File: src/rtl/axil_master_bridge.sv
// Bridges the core's valid/ready memory port onto a single-outstanding AXI-Lite master.
// Each request is latched on acceptance and completes with a one-cycle mem_ready pulse.
module axil_master_bridge #(
    parameter int ADDR_WIDTH = 24,
    parameter int DATA_WIDTH = 32
) (
    input  logic                      clk,
    input  logic                      rst,
    input  logic                      mem_valid,
    output logic                      mem_ready,
    input  logic [ADDR_WIDTH-1:0]     mem_addr,
    input  logic [DATA_WIDTH-1:0]     mem_wdata,
    input  logic [DATA_WIDTH/8-1:0]   mem_wstrb,
    output logic [DATA_WIDTH-1:0]     mem_rdata,
    output logic                      mem_err,
    output logic [ADDR_WIDTH-1:0]     awaddr,
    output logic [2:0]                awprot,
    output logic                      awvalid,
    input  logic                      awready,
    output logic [DATA_WIDTH-1:0]     wdata,
    output logic [DATA_WIDTH/8-1:0]   wstrb,
    output logic                      wvalid,
    input  logic                      wready,
    input  logic [1:0]                bresp,
    input  logic                      bvalid,
    output logic                      bready,
    output logic [ADDR_WIDTH-1:0]     araddr,
    output logic [2:0]                arprot,
    output logic                      arvalid,
    input  logic                      arready,
    input  logic [DATA_WIDTH-1:0]     rdata,
    input  logic [1:0]                rresp,
    input  logic                      rvalid,
    output logic                      rready
);
    localparam int STRB_WIDTH = DATA_WIDTH / 8;

    typedef enum logic [2:0] {
        IDLE  = 3'd0,
        WRITE = 3'd1,
        WRESP = 3'd2,
        READ  = 3'd3,
        RDATA = 3'd4,
        DONE  = 3'd5
    } state_t;

    state_t                  state_r, state_s;
    logic                    aw_done_r, aw_done_s;
    logic                    w_done_r, w_done_s;
    logic                    awvalid_s, wvalid_s, bready_s, arvalid_s, rready_s;
    logic                    mem_ready_s, mem_err_s;
    logic [DATA_WIDTH-1:0]   mem_rdata_s, wdata_s;
    logic [STRB_WIDTH-1:0]   wstrb_s;
    logic [ADDR_WIDTH-1:0]   awaddr_s, araddr_s, word_addr_s;

    assign awprot = 3'b000;
    assign arprot = 3'b000;
    // Byte lanes are selected by wstrb alone, so the bus address is word aligned.
    assign word_addr_s = mem_addr & {{(ADDR_WIDTH-2){1'b1}}, 2'b00};

    // State register.
    always_ff @(posedge clk or negedge rst) begin
        if (!rst) begin
            state_r <= IDLE;
        end else begin
            state_r <= state_s;
        end
    end

    // Next-state and next-output decode; every output holds unless a transition updates it.
    always_comb begin
        state_s     = state_r;
        aw_done_s   = aw_done_r;
        w_done_s    = w_done_r;
        awvalid_s   = awvalid;
        wvalid_s    = wvalid;
        bready_s    = bready;
        arvalid_s   = arvalid;
        rready_s    = rready;
        mem_ready_s = 1'b0;
        mem_err_s   = mem_err;
        mem_rdata_s = mem_rdata;
        awaddr_s    = awaddr;
        araddr_s    = araddr;
        wdata_s     = wdata;
        wstrb_s     = wstrb;
        case (state_r)
            IDLE: begin
                if (mem_valid) begin
                    mem_err_s = 1'b0;
                    if (mem_wstrb != {STRB_WIDTH{1'b0}}) begin
                        awaddr_s  = word_addr_s;
                        wdata_s   = mem_wdata;
                        wstrb_s   = mem_wstrb;
                        awvalid_s = 1'b1;
                        wvalid_s  = 1'b1;
                        aw_done_s = 1'b0;
                        w_done_s  = 1'b0;
                        state_s   = WRITE;
                    end else begin
                        araddr_s  = word_addr_s;
                        arvalid_s = 1'b1;
                        state_s   = READ;
                    end
                end else begin
                    state_s = IDLE;
                end
            end
            WRITE: begin
                if (awvalid && awready) begin
                    awvalid_s = 1'b0;
                    aw_done_s = 1'b1;
                end else begin
                    awvalid_s = awvalid;
                end
                if (wvalid && wready) begin
                    wvalid_s = 1'b0;
                    w_done_s = 1'b1;
                end else begin
                    wvalid_s = wvalid;
                end
                if (aw_done_s && w_done_s) begin
                    bready_s = 1'b1;
                    state_s  = WRESP;
                end else begin
                    state_s = WRITE;
                end
            end
            WRESP: begin
                if (bvalid && bready) begin
                    mem_err_s   = (bresp > 2'b01);
                    bready_s    = 1'b0;
                    mem_ready_s = 1'b1;
                    state_s     = DONE;
                end else begin
                    state_s = WRESP;
                end
            end
            READ: begin
                if (arvalid && arready) begin
                    arvalid_s = 1'b0;
                    rready_s  = 1'b1;
                    state_s   = RDATA;
                end else begin
                    state_s = READ;
                end
            end
            RDATA: begin
                if (rvalid && rready) begin
                    mem_rdata_s = rdata;
                    mem_err_s   = (rresp > 2'b01);
                    rready_s    = 1'b0;
                    mem_ready_s = 1'b1;
                    state_s     = DONE;
                end else begin
                    state_s = RDATA;
                end
            end
            DONE: begin
                // The core still holds mem_valid here, so it must not be sampled.
                state_s = IDLE;
            end
            default: begin
                awvalid_s = 1'b0;
                wvalid_s  = 1'b0;
                bready_s  = 1'b0;
                arvalid_s = 1'b0;
                rready_s  = 1'b0;
                state_s   = IDLE;
            end
        endcase
    end

    // Output and transaction-tracking registers.
    always_ff @(posedge clk or negedge rst) begin
        if (!rst) begin
            aw_done_r <= 1'b0;
            w_done_r  <= 1'b0;
            awvalid   <= 1'b0;
            wvalid    <= 1'b0;
            bready    <= 1'b0;
            arvalid   <= 1'b0;
            rready    <= 1'b0;
            mem_ready <= 1'b0;
            mem_err   <= 1'b0;
            mem_rdata <= {DATA_WIDTH{1'b0}};
            awaddr    <= {ADDR_WIDTH{1'b0}};
            araddr    <= {ADDR_WIDTH{1'b0}};
            wdata     <= {DATA_WIDTH{1'b0}};
            wstrb     <= {STRB_WIDTH{1'b0}};
        end else begin
            aw_done_r <= aw_done_s;
            w_done_r  <= w_done_s;
            awvalid   <= awvalid_s;
            wvalid    <= wvalid_s;
            bready    <= bready_s;
            arvalid   <= arvalid_s;
            rready    <= rready_s;
            mem_ready <= mem_ready_s;
            mem_err   <= mem_err_s;
            mem_rdata <= mem_rdata_s;
            awaddr    <= awaddr_s;
            araddr    <= araddr_s;
            wdata     <= wdata_s;
            wstrb     <= wstrb_s;
        end
    end
endmodule

File: config.mk
export PLATFORM = ihp-sg13g2
export DESIGN_NAME = axil_master_bridge
export DESIGN_NICKNAME = d
export VERILOG_FILES = /design/src/rtl/axil_master_bridge.sv
export SDC_FILE = /design/constraint.sdc
export NUM_CORES = 1
export LEC_CHECK = 0
export BUFFER_PORTS_ARGS = -buffer_cell sg13g2_buf_4
export CAP_MARGIN = 20
export CELL_PAD_IN_SITES_DETAIL_PLACEMENT = 0
export CELL_PAD_IN_SITES_GLOBAL_PLACEMENT = 1
export CORE_ASPECT_RATIO = 1.1
export CORE_MARGIN = 20
export CORE_UTILIZATION = 44
export CTS_BUF_LIST = sg13g2_buf_8
export DETAILED_ROUTE_END_ITERATION = 12
export GPL_ROUTABILITY_DRIVEN = 0
export PLACE_DENSITY_LB_ADDON = 0.2
export SKIP_CTS_REPAIR_TIMING = 1
export SLEW_MARGIN = 0
export SYNTH_ARGS = -nofsm -noshare
export SYNTH_HDL_FRONTEND = slang
export SYNTH_SLANG_ARGS = --single-unit
File: constraint.sdc
create_clock -name clk -period 3.1 [get_ports clk]
set_input_delay 0.155 -clock clk [delete_from_list [all_inputs] [get_ports clk]]
set_output_delay 0.155 -clock clk [all_outputs]
set_load 0.005 [all_outputs]
==> results of run 1 <==
-- through the flow --
| step | power, W | hold slack (ns) |
|---|---|---|
| 6_report | 0.00651 | 0.0408 |
| 5_1_grt | 0.00678 | 0.0182 |
| 2_1_floorplan | 0.00387 | 0.251 |
| 4_1_cts | 0.00657 | 0.0272 |
| 3_3_place_gp | 0.00482 | 0.293 |
| 3_5_place_dp | 0.00486 | 0.297 |
-- registers in the layout (all words and copies together), names as in the netlist --
name and cells:
mem_rdata 32, wdata 32, araddr 22, awaddr 22
wstrb 4, state_r 3, arvalid 1, aw_done_r 1
awvalid 1, bready 1, mem_err 1, mem_ready 1
rready 1, w_done_r 1, wvalid 1
-- tightest hold or removal path, cell delays in order --
cell and delay [ns]:
sg13g2_buf_4 0.06, sg13g2_nand2_1 0.03, sg13g2_o21ai_1 0.04
-- cells in the mapped netlist --
cell type        number
sg13g2_o21ai_1        8
sg13g2_nor2b_1        3
sg13g2_inv_1          3
sg13g2_dfrbpq_1     124
sg13g2_a21oi_1        8
sg13g2_nor4_1         1
sg13g2_tielo          1
sg13g2_nand2b_1       8
sg13g2_nand2_1       11
sg13g2_or2_1          2
sg13g2_a21o_1         1
sg13g2_mux2_1       111
sg13g2_nand2_2        1
sg13g2_nor3_2         2
sg13g2_nor3_1         3
sg13g2_buf_1         12
sg13g2_nand3b_1       4
sg13g2_nor4_2         1
sg13g2_nor2_1         5
sg13g2_a22oi_1        2
sg13g2_nand3_1        2
sg13g2_buf_8          9
sg13g2_buf_4          4
sg13g2_nand2b_2       1
-- final timing paths --
check                           endpoint  slack (ns)  cells after the start
setup reg to reg               wdata[12]        1.47                      6
max in group asynchronous  mem_rdata[23]        2.24                      4
min in group asynchronous     awaddr[11]        0.07                      1
hold / removal                  wstrb[2]        0.04                      3
hold reg to reg                 w_done_r        0.30                      2
setup / recovery               wdata[12]        1.47                      6
-- final cells by class --
class                      count  area, sq um  area share, %
sequential                   124         6070           45.3
timing repair buffer         258         3460           25.8
multi-input combinational    174         2610           19.5
clock buffer                  49         1160           8.62
tie                           10         72.6          0.541
clock inverter                 4         21.8          0.162
inverter                       3         16.3          0.122
-- where the power goes --
group / switching (W) / internal [W]
Combinational: 0.000489 / 0.00104
Sequential: 0.000239 / 0.00305
Clock: 0.000538 / 0.00116
-- layer usage --
metal	vias up	wire, microns
Metal4	0	170
Metal3	32	9480
Metal2	1549	11500
Metal5	-	0
Metal1	1816	-
-- cell families after synthesis --
logic type             Yosys count  share of synthesized area, %
DFF                            124                          67.0
muxes                          111                          22.2
and+or+nand+nor                 44                          4.64
buffers and inverters           28                          4.12
AOI/OAI and AO/OA               19                          1.98
other                            1                        0.0800
==> results.md, run 1 <==
Cells and area:
- The count of antenna diodes in the layout is 0.
- The layout overhead on the synthesized area is 47.9%.
- The top cell types in the final layout, fill and taps aside, are 218 x sg13g2_buf_4, 124 x sg13g2_dfrbpq_1, 111 x sg13g2_mux2_1.
- Of the cells placed in the final design, the portion with a size suffix greater than 1 is 43.9%.
- The filler cell count is 886.
- The final layout net count is 724.
- With fillers left out, the area of the finished cells amounts to 13,400 sq um.
- The finished layout holds 622 standard cells, fillers aside.
- Once layout is complete, the utilization of the core stands at 66.7%.
- Leaving out fill and tap cells, the most frequent cell in the layout is sg13g2_buf_4.

Global route:
- In the global route stage, Metal2 resource usage came out at 21.3%.
- The Metal3 global-route usage is 13.3%.
- The largest net degree at the start of global routing is 17.
- The first global-routing pass estimated 30.7 mm of wire.
- The number of global-route vias before repair came to 3,822.
- The sum of overflow across all layers after global routing is 0.
- The global-route usage over all layers is 8.42%.
- The most crowded layer after global routing is Metal2.
- The number of antenna violations at the first check in global routing is 0.
- The Metal4 track demand over resource in global routing is 0%.

Worst setup path:
- The master of the slowest instance on the critical path is sg13g2_nor4_1.
- On the worst path, the slowest cell contributes a delay of 0.30 ns.
- The sum of buffers and inverters on the critical path is 3.
- The largest fanout of any net on the critical path is 8.
- The critical setup path kind is flop to flop.
- The origin of the worst setup path is state_r[0].
- The most numerous cell on the critical path is sg13g2_buf_1.
- The family with the most delay on the worst path is buffers and inverters.
- The worst setup path is captured at a flop.
- The signal on the critical path passes through nand2b_2 -> nor4_1 -> buf_1 -> buf_2 -> buf_1 -> mux2_1.
- STA classifies the critical path startpoint as a flop.
- The startpoint identified for the worst register-to-register timing path is state_r[0].
- The data required time of the worst path is 3.27 ns.
- The critical path data arrival time is 1.80 ns.

Drt:
- The number of vias per cell is 5.46.
- The pre-antenna-repair detailed-routing pass consisted of 4 iterations.
- Once detail routing completed, the nets flagged for antenna violations numbered 0.
- The total DRC errors in the routed layout is 0.
- After the first detailed-routing iteration, the DRC count stood at 76.
- The detailed router placed 3,397 vias in this run.
- The routed length per placed instance is 33.9 microns.
- The overall routed net length is 21.1 mm.

Synth:
- By area the synthesized netlist is led by sg13g2_dfrbpq_1 67%, sg13g2_mux2_1 22%, sg13g2_buf_8 2.3%, sg13g2_buf_1 0.96%, sg13g2_nand2_1 0.88%.
- The mapped netlist covers 9070 sq um.
- Of the post-synthesis cell area, the dominant cell type holds 67.0%.
- Of the synthesized area, sequential elements account for 67.0%.
- The number of instances in the synthesized netlist is 327.
- The post-synthesis cell type count is 24.
- For this run, the number of Yosys warnings is 1.
- The synthesized area per cell is 27.7 sq um.
- The flop and latch count out of synthesis is 124.
- The largest total area in the synthesized netlist belongs to sg13g2_dfrbpq_1.

Placement:
- The quantity of I/O buffers inserted on ports is 218.
- At the placement stage, the worst setup path has a slack of 1.42 ns.
- Summed over all nets, the half-perimeter wirelength after detailed placement is 17.0 mm.
- The post-detailed-placement cell area is 12,200 sq um.
- The number of cells after detailed placement is 569.

STA:
- The share of the clock period used by the worst path is 52.7%.
- The final count of pins violating max slew came to 0.
- The time the worst path needs with I/O delays and setup is 1.63 ns.
- Setup repair after global routing left no endpoint under its margin.
- The measured slew at the worst slew-check pin is 0.366 ns.
- Setup violations remaining at the end of the flow were counted as 0.
- Across all setup checks in the final design, the least slack found is 1.47 ns.
- The maximum clock frequency is 0.612 GHz.
- Summed over all failing endpoints, the final setup total negative slack is 0 ns.
- The tightest slew margin relative to the limit is 85.4%.
- Between clock sinks in the finished design, the worst skew comes to 0.00693 ns.
- The number of max-fanout violations in the final report is 1.
- The number of hold violations in the final report is 0.

Outcome:
- The final reports fail on max-fanout violations.
- The flow ran to the end, but the final reports show violations.

Job:
- The max-cap check violation count is 0.

CTS:
- The clock tree from TritonCTS is built.
- CTS placed an instance of sg13g2_buf_8 at the clock tree root.
- The clock drives 124 sinks.
- Buffers inserted during clock tree synthesis total 49.
- After clock tree synthesis, the clock-pin slew on the worst setup and hold paths is 0.02 ns.
- The level count of the clock H-tree is 5.
- The later pin in the worst-skew pair is clocked with a latency of 0.30 ns.
- No sink is reached through more buffers than the 3 on the longest clock path.

Floorplanning:
- The overall die area is 33,700 sq um.
- During tapcell insertion the tool placed 0 well taps.
- The initial core utilization is 45.1%.
- The die is 177 microns wide.
- The area of the core is 20,100 sq um.
- The number of cell rows is 39.
- The vertical die dimension is 191 microns.
- The I/O pin count is 233.

Worst hold path:
- In this run the most critical hold path is launched from mem_wstrb[2].
- The path type of the worst min-delay path is input pin to flop.

Pwr:
- The maximum ir drop on the vdd rail is 5.22 mV.
- Dividing total power by cell area gives a power density of 486 nW/um^2.
- The static leakage is 556 nW.
No activity file was read; power rests on OpenSTA's default activity.
==> run 2: changes to the inputs <==
--- a/config.mk
+++ b/config.mk
@@ -5,13 +5,14 @@
 export SDC_FILE = /design/constraint.sdc
 export NUM_CORES = 1
 export LEC_CHECK = 0
+export ABC_AREA = 1
 export BUFFER_PORTS_ARGS = -buffer_cell sg13g2_buf_4
 export CAP_MARGIN = 20
 export CELL_PAD_IN_SITES_DETAIL_PLACEMENT = 0
 export CELL_PAD_IN_SITES_GLOBAL_PLACEMENT = 1
 export CORE_ASPECT_RATIO = 1.1
 export CORE_MARGIN = 20
-export CORE_UTILIZATION = 44
+export CORE_UTILIZATION = 39
 export CTS_BUF_LIST = sg13g2_buf_8
 export DETAILED_ROUTE_END_ITERATION = 12
 export GPL_ROUTABILITY_DRIVEN = 0
==> constraint.sdc (replaced) <==
create_clock -name clk -period 1.6 [get_ports clk]
set_input_delay 0.08 -clock clk [delete_from_list [all_inputs] [get_ports clk]]
set_output_delay 0.08 -clock clk [all_outputs]
set_load 0.005 [all_outputs]
==> run 2 against run 1 <==
Net effect: the flow still finishes with violations (max-fanout violations); critical path depth grew 4; synthesized cell count grew 28%; maximum frequency grew 23%; design area grew 13%.
==> results.md, run 2 <==
Synth:
- The number of instances in the synthesized netlist was 418 (+28%).
- Sorting the synthesized cells by how often they occur yields 124 x sg13g2_dfrbpq_1, 68 x sg13g2_mux2_1, 52 x sg13g2_nand2_1.
- The synthesized area per cell is 22.0 sq um (-21%).
- The register area share after synthesis is 66.2% (-0.79 points).
- The most used flip-flop cell after synthesis is sg13g2_dfrbpq_1.
- Yosys instantiated no cell more often than sg13g2_dfrbpq_1.
- The summed instance area of the synthesized netlist was 9180 sq um (+1.2%).
- The flop and latch count out of synthesis was 124 (unchanged).
- The cell accounting for the most synthesized area is sg13g2_dfrbpq_1.
- By area the synthesized netlist is led by sg13g2_dfrbpq_1 66%, sg13g2_mux2_1 13%, sg13g2_nand2_1 4.1%, sg13g2_o21ai_1 2.9%, sg13g2_nor2_1 2.5%.
- The number of warnings reported in the yosys synthesis log is 1 (unchanged).
- The top-area cell type share of the netlist area was 66.2% (-0.79 points).
- The post-synthesis cell type count is 21 (-13%).

Outcome:
- The run finished, with violations left.
- The final reports fail on max-fanout violations.

Worst setup path:
- The kind of launch point of the worst setup path is a flop.
- The largest individual stage delay along the critical path comes from the cell sg13g2_dfrbpq_1.
- The startpoint identified for the worst register-to-register timing path is state_r[2].
- The biggest cell delay along the critical path is 0.21 ns (-0.09 ns).
- Walking the worst path, the cells encountered are inv_1 -> nand2_2 -> inv_2 -> nand2_1 -> nor2_2 -> buf_8 -> buf_2 -> buf_1 -> nor2_1 -> a21oi_1.
- The depth of the worst register-to-register path was 10 (+4).
- The sum of buffers and inverters on the critical path is 5 (+2).
- The reg2reg setup slack is 0.28 ns (-1.19 ns).
- The capture point of the worst reg-to-reg path is awaddr[18].
- The largest fanout of any net on the critical path came to 8 (unchanged).
- Tracing the worst setup path back leads to its startpoint at state_r[2].
- The number of stages on the worst setup path is 10 (+4).
- The data required time of the worst path is 1.77 ns (-1.50 ns).
- The critical path data arrival time is 1.50 ns (-0.30 ns).
- By startpoint and endpoint, the worst setup path is classified as flop to flop.
- STA classifies the critical path endpoint as a flop.
- Broken down by cell family, the worst path's largest delay share belongs to buffers and inverters.

Placement:
- The total half-perimeter wirelength after legalization and detailed placement is 17.1 mm (+0.63%).
- The number of cells after detailed placement is 673 (+18%).
- The quantity of I/O buffers inserted on ports was 218 (unchanged).
- The post-detailed-placement cell area was 12,500 sq um (+2.4%).

Drt:
- The overall routed net length came to 23.0 mm (+9.2%).
- The detailed-route via count is 4,173 (+23%).
- The final antenna-violating net count is 0 (unchanged).
- The number of vias per cell is 5.11 (-6.5%).
- The total DRC errors in the routed layout is 0 (unchanged).
- The DRC marker count from the first detailed-route iteration was 124 (+63%).
- The routed length per placed instance was 28.2 microns (-17%).
- The number of search-and-repair iterations in the first detailed-routing pass was 4 (unchanged).

STA:
- The final setup violation count is 0 (unchanged).
- The final hold slack is 0.0165 ns (-0.0243 ns).
- The final count of pins violating max slew is 0 (unchanged).
- The worst clock skew came to 0.0108 ns (+0.00387 ns).
- The share of the clock period used by the worst path is 82.7% (+30 points).
- The tightest slew margin relative to the limit is 88.2% (+2.8 points).
- The sum of negative setup slack is 0 ns (unchanged).
- The number of max-fanout violations in the final report is 1 (unchanged).
- The maximum clock frequency was 0.755 GHz (+23%).
- The number of hold violations in the final report was 0 (unchanged).
- The time the worst path needs with I/O delays and setup was 1.32 ns (-0.309 ns).
- Setup repair after global routing left no endpoint under its margin.
- The measured slew at the worst slew-check pin is 0.296 ns (-0.0701 ns).

Worst hold path:
- For hold timing, the worst endpoint is mem_err.
- The path type of the worst min-delay path is input pin to flop.
- The start point of the worst hold path is rresp[1].
- The number of cells on the worst hold path was 3 (unchanged).

Cells and area:
- The final layout net count is 919 (+27%).
- The number of standard cells in the layout, taps in and fillers out came to 817 (+31%).
- In the final layout, the registers with the most flip-flops are mem_rdata (32), wdata (32).
- The library cell used most frequently in the layout, excluding fill and tap cells, is sg13g2_buf_4.
- The register area is 6070 sq um (unchanged).
- The cell area after layout is 15,200 sq um (+13%).
- Leaving out fill and tap cells, the most frequent cells in the layout are 220 x sg13g2_buf_4, 124 x sg13g2_dfrbpq_1, 91 x sg13g2_dlygate4sd3_1.
- The filler cell count is 990 (+12%).
- The area used by multi-input combinational logic is 2530 sq um (-3.1%).
- From synthesis to final layout, the design area changed by 65.5%.
- The share of layout cells above drive strength 1 was 35.0% (-8.9 points).
- The count of antenna diodes in the layout is 0 (unchanged).
- The core occupancy in the finished layout is 67.2% (+0.44 points).

Floorplanning:
- The initial core utilization came to 40.6% (-4.5 points).
- The vertical die dimension is 201 microns (+5.4%).
- The area of the core was 22,600 sq um (+13%).
- The number of cell rows came to 41 (+5.1%).
- The well-tap cell count is 0 (unchanged).
- The I/O pin count is 233 (unchanged).
- The horizontal die dimension was 186 microns (+5.3%).
- The overall die area is 37,400 sq um (+11%).

CTS:
- The buffer depth of the longest clock path is 3 (unchanged).
- The clock-pin slew of the registers on the worst-case setup and hold paths came to 0.02 ns (about the same).
- The clock network latency to the later pin of the worst-skew pair is 0.30 ns (about the same).
- The count of clock tree sinks came to 124 (unchanged).
- The clock tree from TritonCTS is built.
- The level count of the clock H-tree is 5 (unchanged).
- The number of clock buffers inserted by TritonCTS is 49 (unchanged).
- The tree is rooted in a sg13g2_buf_8.

Global route:
- The largest net degree at the start of global routing came to 17 (unchanged).
- The sum of overflow across all layers after global routing is 0 (unchanged).
- The number of global-route vias before repair was 4,208 (+10%).
- The global-route usage over all layers is 7.64% (-0.78 points).
- The wire length of the first global-routing pass is 31.2 mm (+1.6%).
- The number of antenna violations at the first check in global routing is 0 (unchanged).

Job:
- The max-cap check violation count is 0 (unchanged).

Pwr:
- The internal power contribution is 0.00989 W (+89%).
- The power density of the placed cells is 821 nW/um^2 (+69%).
- The combinational fraction of design power is 23.9% (+0.5 points).
- The maximum ir drop on the vdd rail came to 17.2 mV (+230%).
- The proportion of power drawn by the clock network is 26.4% (+0.4 points).
- The net switching power is 0.00258 W (+100%).
- The switching power as a share of total power is 20.7% (+1.2 points).
- The sequential share of power came to 49.7% (-0.8 points).
- The static leakage was 635 nW (+14%).
-- run 2: cell count changes after synthesis, moves of 16 or more --
| cell | delta |
|---|---|
| sg13g2_a21oi_1 | +16 |
| sg13g2_nor2_1 | +26 |
| sg13g2_inv_1 | +34 |
| sg13g2_mux2_1 | -43 |
| sg13g2_nand2_1 | +41 |
| sg13g2_o21ai_1 | +21 |
-- run 2: power groups by stage --
stage | Clock (W) | Combinational [W] | Sequential (W)
after global placement | 0 | 0.00282 | 0.00622
after CTS | 0.00334 | 0.00287 | 0.00621
after detailed placement | 0 | 0.00287 | 0.00623
final | 0.00329 | 0.00298 | 0.00620
after global routing | 0.00350 | 0.00325 | 0.00630
after floorplan | 0 | 0.00112 | 0.00613
-- run 2: logic make-up (layout without fill, tap and decap cells) --
| family | after synthesis | in the layout | synth area share, % |
|---|---|---|---|
| compound gates | 54 | 54 | 5.36 |
| buf+inv | 66 | 456 | 6.13 |
| flops | 124 | 124 | 66.2 |
| mux | 68 | 68 | 13.4 |
| other cells | 1 | 10 | 0.0791 |
| simple gates | 105 | 105 | 8.82 |
-- run 2: worst max-delay path by stage --
stage	endpoint
2_1_floorplan	wdata[10]
3_3_place_gp	awaddr[18]
3_5_place_dp	awaddr[18]
4_1_cts	awaddr[18]
5_1_grt	awaddr[11]
6_report	awaddr[18]
-- run 2: final cells by class --
| class | instances | share of cell area (%) |
|---|---|---|
| flip-flops and latches | 124 | 40.0 |
| clock inverters | 4 | 0.143 |
| tie cells | 10 | 0.478 |
| clock buffers | 49 | 7.61 |
| multi-input cells | 227 | 16.7 |
| repair buffers | 365 | 33.7 |
| inverters | 38 | 1.37 |
-- run 2: worst min-delay path, cell delays in order --
cell            delay [ns]
sg13g2_buf_4          0.06
sg13g2_a22oi_1        0.07
sg13g2_o21ai_1        0.07
-- run 2: through the flow --
stage | total power (W) | setup slack, ns
finish | 0.0125 | 0.276
floorplan | 0.00725 | 0.613
global route | 0.0131 | 0.125
detailed placement | 0.00910 | 0.277
global placement | 0.00904 | 0.310
CTS | 0.0124 | 0.262
-- run 2: metal layers --
layer	up-vias	wire length [microns]	part of all wire, %	GRT usage, %
Metal3	16	10400	45	12.6
Metal5	-	0	0	0
Metal1	2261	-	-	-
Metal2	1896	12500	54	18.5
Metal4	0	97	0.42	0
==> run 3: changes to the inputs <==
--- a/config.mk
+++ b/config.mk
@@ -12,7 +12,7 @@
 export CELL_PAD_IN_SITES_GLOBAL_PLACEMENT = 1
 export CORE_ASPECT_RATIO = 1.1
 export CORE_MARGIN = 20
-export CORE_UTILIZATION = 39
+export CORE_UTILIZATION = 36
 export CTS_BUF_LIST = sg13g2_buf_8
 export DETAILED_ROUTE_END_ITERATION = 12
 export GPL_ROUTABILITY_DRIVEN = 0
==> constraint.sdc (replaced) <==
create_clock -name clk -period 1.1 [get_ports clk]
set_input_delay 0.055 -clock clk [delete_from_list [all_inputs] [get_ports clk]]
set_output_delay 0.055 -clock clk [all_outputs]
set_load 0.005 [all_outputs]
==> run 3 against run 2 <==
Net effect: register-to-register slack got worse by 0.24 ns; non-clock buffer count is 19 higher; sequential power rose by 45%; the run still ends with max-fanout violations unresolved.
==> results.md, run 3 (synthesis gave the netlist of run 2 again) <==
Pwr:
- The sequential share of power is 48.0% (-1.7 points).
- The internal power contribution came to 0.0149 W (+51%).
- The static leakage is 730 nW (+15%).
- The net switching power is 0.00388 W (+51%).
- The switching power as a share of total power came to 20.7% (about the same).
- The proportion of power drawn by the clock network is 25.3% (-1.1 points).
- The maximum ir drop on the vdd rail is 10.5 mV (-39%).
- The combinational fraction of design power is 26.7% (+2.8 points).
- The power density of the placed cells is 1180 nW/um^2 (+44%).

Placement:
- The total half-perimeter wirelength after legalization and detailed placement is 17.4 mm (+1.5%).
- The quantity of I/O buffers inserted on ports is 218 (unchanged).
- The number of cells after detailed placement was 680 (+1.0%).

Drt:
- The final antenna-violating net count was 0 (unchanged).
- The Metal4 routed wirelength is 134 microns (+38%).
- The total routed wire length on the Metal2 layer is 12.8 mm (+2.4%).
- The DRC marker count from the first detailed-route iteration is 121 (-2.4%).
- The number of search-and-repair iterations in the first detailed-routing pass is 4 (unchanged).
- The total DRC errors in the routed layout is 0 (unchanged).
- The overall routed net length is 23.2 mm (+0.88%).
- The number of vias per cell is 5.02 (-1.6%).
- The detailed-route via count came to 4,200 (+0.65%).
- The routed length on Metal3 is 10.3 mm (-1.2%).
- The routed length per placed instance was 27.8 microns (-1.4%).

STA:
- The final setup violation count came to 0 (unchanged).
- The maximum clock frequency is 0.941 GHz (+25%).
- The share of the clock period used by the worst path was 96.6% (+14 points).
- The number of max-fanout violations in the final report was 1 (unchanged).
- The worst clock skew came to 0.0109 ns (+0.0000570 ns).
- The number of hold violations in the final report is 0 (unchanged).
- The time the worst path needs with I/O delays and setup came to 1.06 ns (-0.261 ns).
- The final count of pins violating max slew came to 0 (unchanged).
- The final hold slack is 0.0465 ns (+0.0299 ns).
- The tightest slew margin relative to the limit is 90.6% (+2.5 points).
- The measured slew at the worst slew-check pin was 0.235 ns (-0.0616 ns).
- Setup repair after global routing could not meet its margin everywhere.

Cells and area:
- The count of antenna diodes in the layout is 0 (unchanged).
- The area used by multi-input combinational logic is 2640 sq um (+4.2%).
- The final layout net count is 938 (+2.1%).
- The filler cell count is 1,137 (+15%).
- The number of standard cells in the layout, taps in and fillers out is 836 (+2.3%).
- The largest registers in the layout are mem_rdata (32), wdata (32).
- In the layout the commonest cells are 225 x sg13g2_buf_4, 123 x sg13g2_dfrbpq_1, 92 x sg13g2_dlygate4sd3_1.
- The layout overhead on the synthesized area is 73.3%.
- The most common library cell in the layout ignoring fill and taps is sg13g2_buf_4.
- The register area is 6080 sq um (about the same).
- The share of layout cells above drive strength 1 was 39.6% (+4.6 points).

CTS:
- The clock network latency to the later pin of the worst-skew pair was 0.30 ns (about the same).
- The level count of the clock H-tree was 5 (unchanged).
- The clock tree from TritonCTS is built.
- The number of clock buffers inserted by TritonCTS is 49 (unchanged).
- The clock-pin slew of the registers on the worst-case setup and hold paths came to 0.02 ns (about the same).
- The count of clock tree sinks came to 124 (unchanged).
- The cell chosen for the clock root is sg13g2_buf_8.
- The buffer depth of the longest clock path was 3 (unchanged).

Floorplanning:
- The area of the core is 24,700 sq um (+9.0%).
- The horizontal die dimension is 192 microns (+3.2%).
- The I/O pin count is 233 (unchanged).
- The initial core utilization is 37.2% (-3.4 points).
- The well-tap cell count is 0 (unchanged).
- The number of cell rows is 43 (+4.9%).
- The vertical die dimension is 207 microns (+3.3%).
- The overall die area is 39,900 sq um (+6.6%).

Worst setup path:
- Grouping stages by cell kind, the critical path spends the most delay in simple AND/OR/NAND/NOR gates.
- The data required time of the worst path was 1.27 ns (-0.50 ns).
- For this design, the slowest cell found on the critical path is sg13g2_dfrbpq_2.
- The critical setup path kind is flop to flop.
- The critical path data arrival time is 1.23 ns (-0.27 ns).
- The sort of element at the end of the critical path is a flop.
- Walking the worst path, the cells encountered are nor2_2 -> nand2_2 -> inv_2 -> nand2_2 -> nor2_2 -> buf_2 -> buf_8 -> mux2_1.
- The largest fanout of any net on the critical path was 8 (unchanged).
- The biggest cell delay along the critical path is 0.18 ns (-0.03 ns).
- The sum of buffers and inverters on the critical path is 3 (-2).
- STA classifies the critical path startpoint as a flop.

Worst hold path:
- The tightest min-delay check is of the input pin to flop type.

Global route:
- The largest net degree at the start of global routing is 17 (unchanged).
- The number of antenna violations at the first check in global routing is 0 (unchanged).
- The wire length of the first global-routing pass is 31.2 mm (about the same).
- The sum of overflow across all layers after global routing is 0 (unchanged).
- The global-route usage over all layers came to 7.11% (-0.54 points).
- The number of global-route vias before repair came to 4,328 (+2.9%).

Outcome:
- The checks that failed: max-fanout violations.
- The run finished, with violations left.

Job:
- The max-cap check violation count came to 0 (unchanged).
-- run 3: final timing paths --
| kind | from | endpoint | slack [ns] | depth (start not counted) |
|---|---|---|---|---|
| min in group asynchronous | rst | wdata[2] | 0.06 | 2 |
| min reg2reg | araddr[5] | araddr[5] | 0.29 | 2 |
| max | state_r[0] | wdata[11] | 0.04 | 8 |
| max reg2reg | state_r[0] | wdata[11] | 0.04 | 8 |
| max in group asynchronous | rst | mem_rdata[3] | 0.64 | 3 |
| min | arready | rready | 0.05 | 4 |
-- run 3: cell type report --
cell class | instances | share of cell area [%]
clock buffers | 49 | 7.26
clock inverters | 4 | 0.137
tie cells | 10 | 0.456
multi-input cells | 227 | 16.6
flip-flops and latches | 124 | 38.2
inverters | 38 | 1.33
repair buffers | 384 | 36.0
-- run 3: worst register-to-register path: cells and delay by family, from the launching register on --
kind | cells | stage delay, ns
simple gates | 4 | 0.32
buf+inv | 3 | 0.26
flops | 1 | 0.18
mux | 1 | 0.16
-- run 3: metrics by stage --
| step | setup TNS, ns | power, W | util, % | worst slack, ns | area (sq um) |
|---|---|---|---|---|---|
| global route | -2.76 | 0.0196 | 64.5 | -0.0725 | 15900 |
| global placement | 0 | 0.0133 | 51.6 | 0.0168 | 12700 |
| finish | 0 | 0.0188 | 64.5 | 0.0373 | 15900 |
| detailed placement | -0.190 | 0.0134 | 51.6 | -0.0180 | 12700 |
| floorplan | 0 | 0.0105 | - | 0.113 | 9240 |
| CTS | -0.558 | 0.0182 | 56.4 | -0.0252 | 13900 |
-- run 3: layer usage --
metal	part of all wire, %	vias to the layer above	GRT usage, %
Metal5	0	-	0
Metal4	0.58	0	0
Metal3	44	26	11.8
Metal2	55	1869	17.2
Metal1	-	2305	-
-- run 3: power groups by stage --
| stage | Combinational [W] | Clock [W] | Sequential, W |
|---|---|---|---|
| final | 0.00502 | 0.00475 | 0.00902 |
| after global routing | 0.00542 | 0.00506 | 0.00916 |
| after CTS | 0.00436 | 0.00483 | 0.00902 |
| after detailed placement | 0.00435 | 0 | 0.00905 |
| after global placement | 0.00427 | 0 | 0.00902 |
| after floorplan | 0.00162 | 0 | 0.00892 |
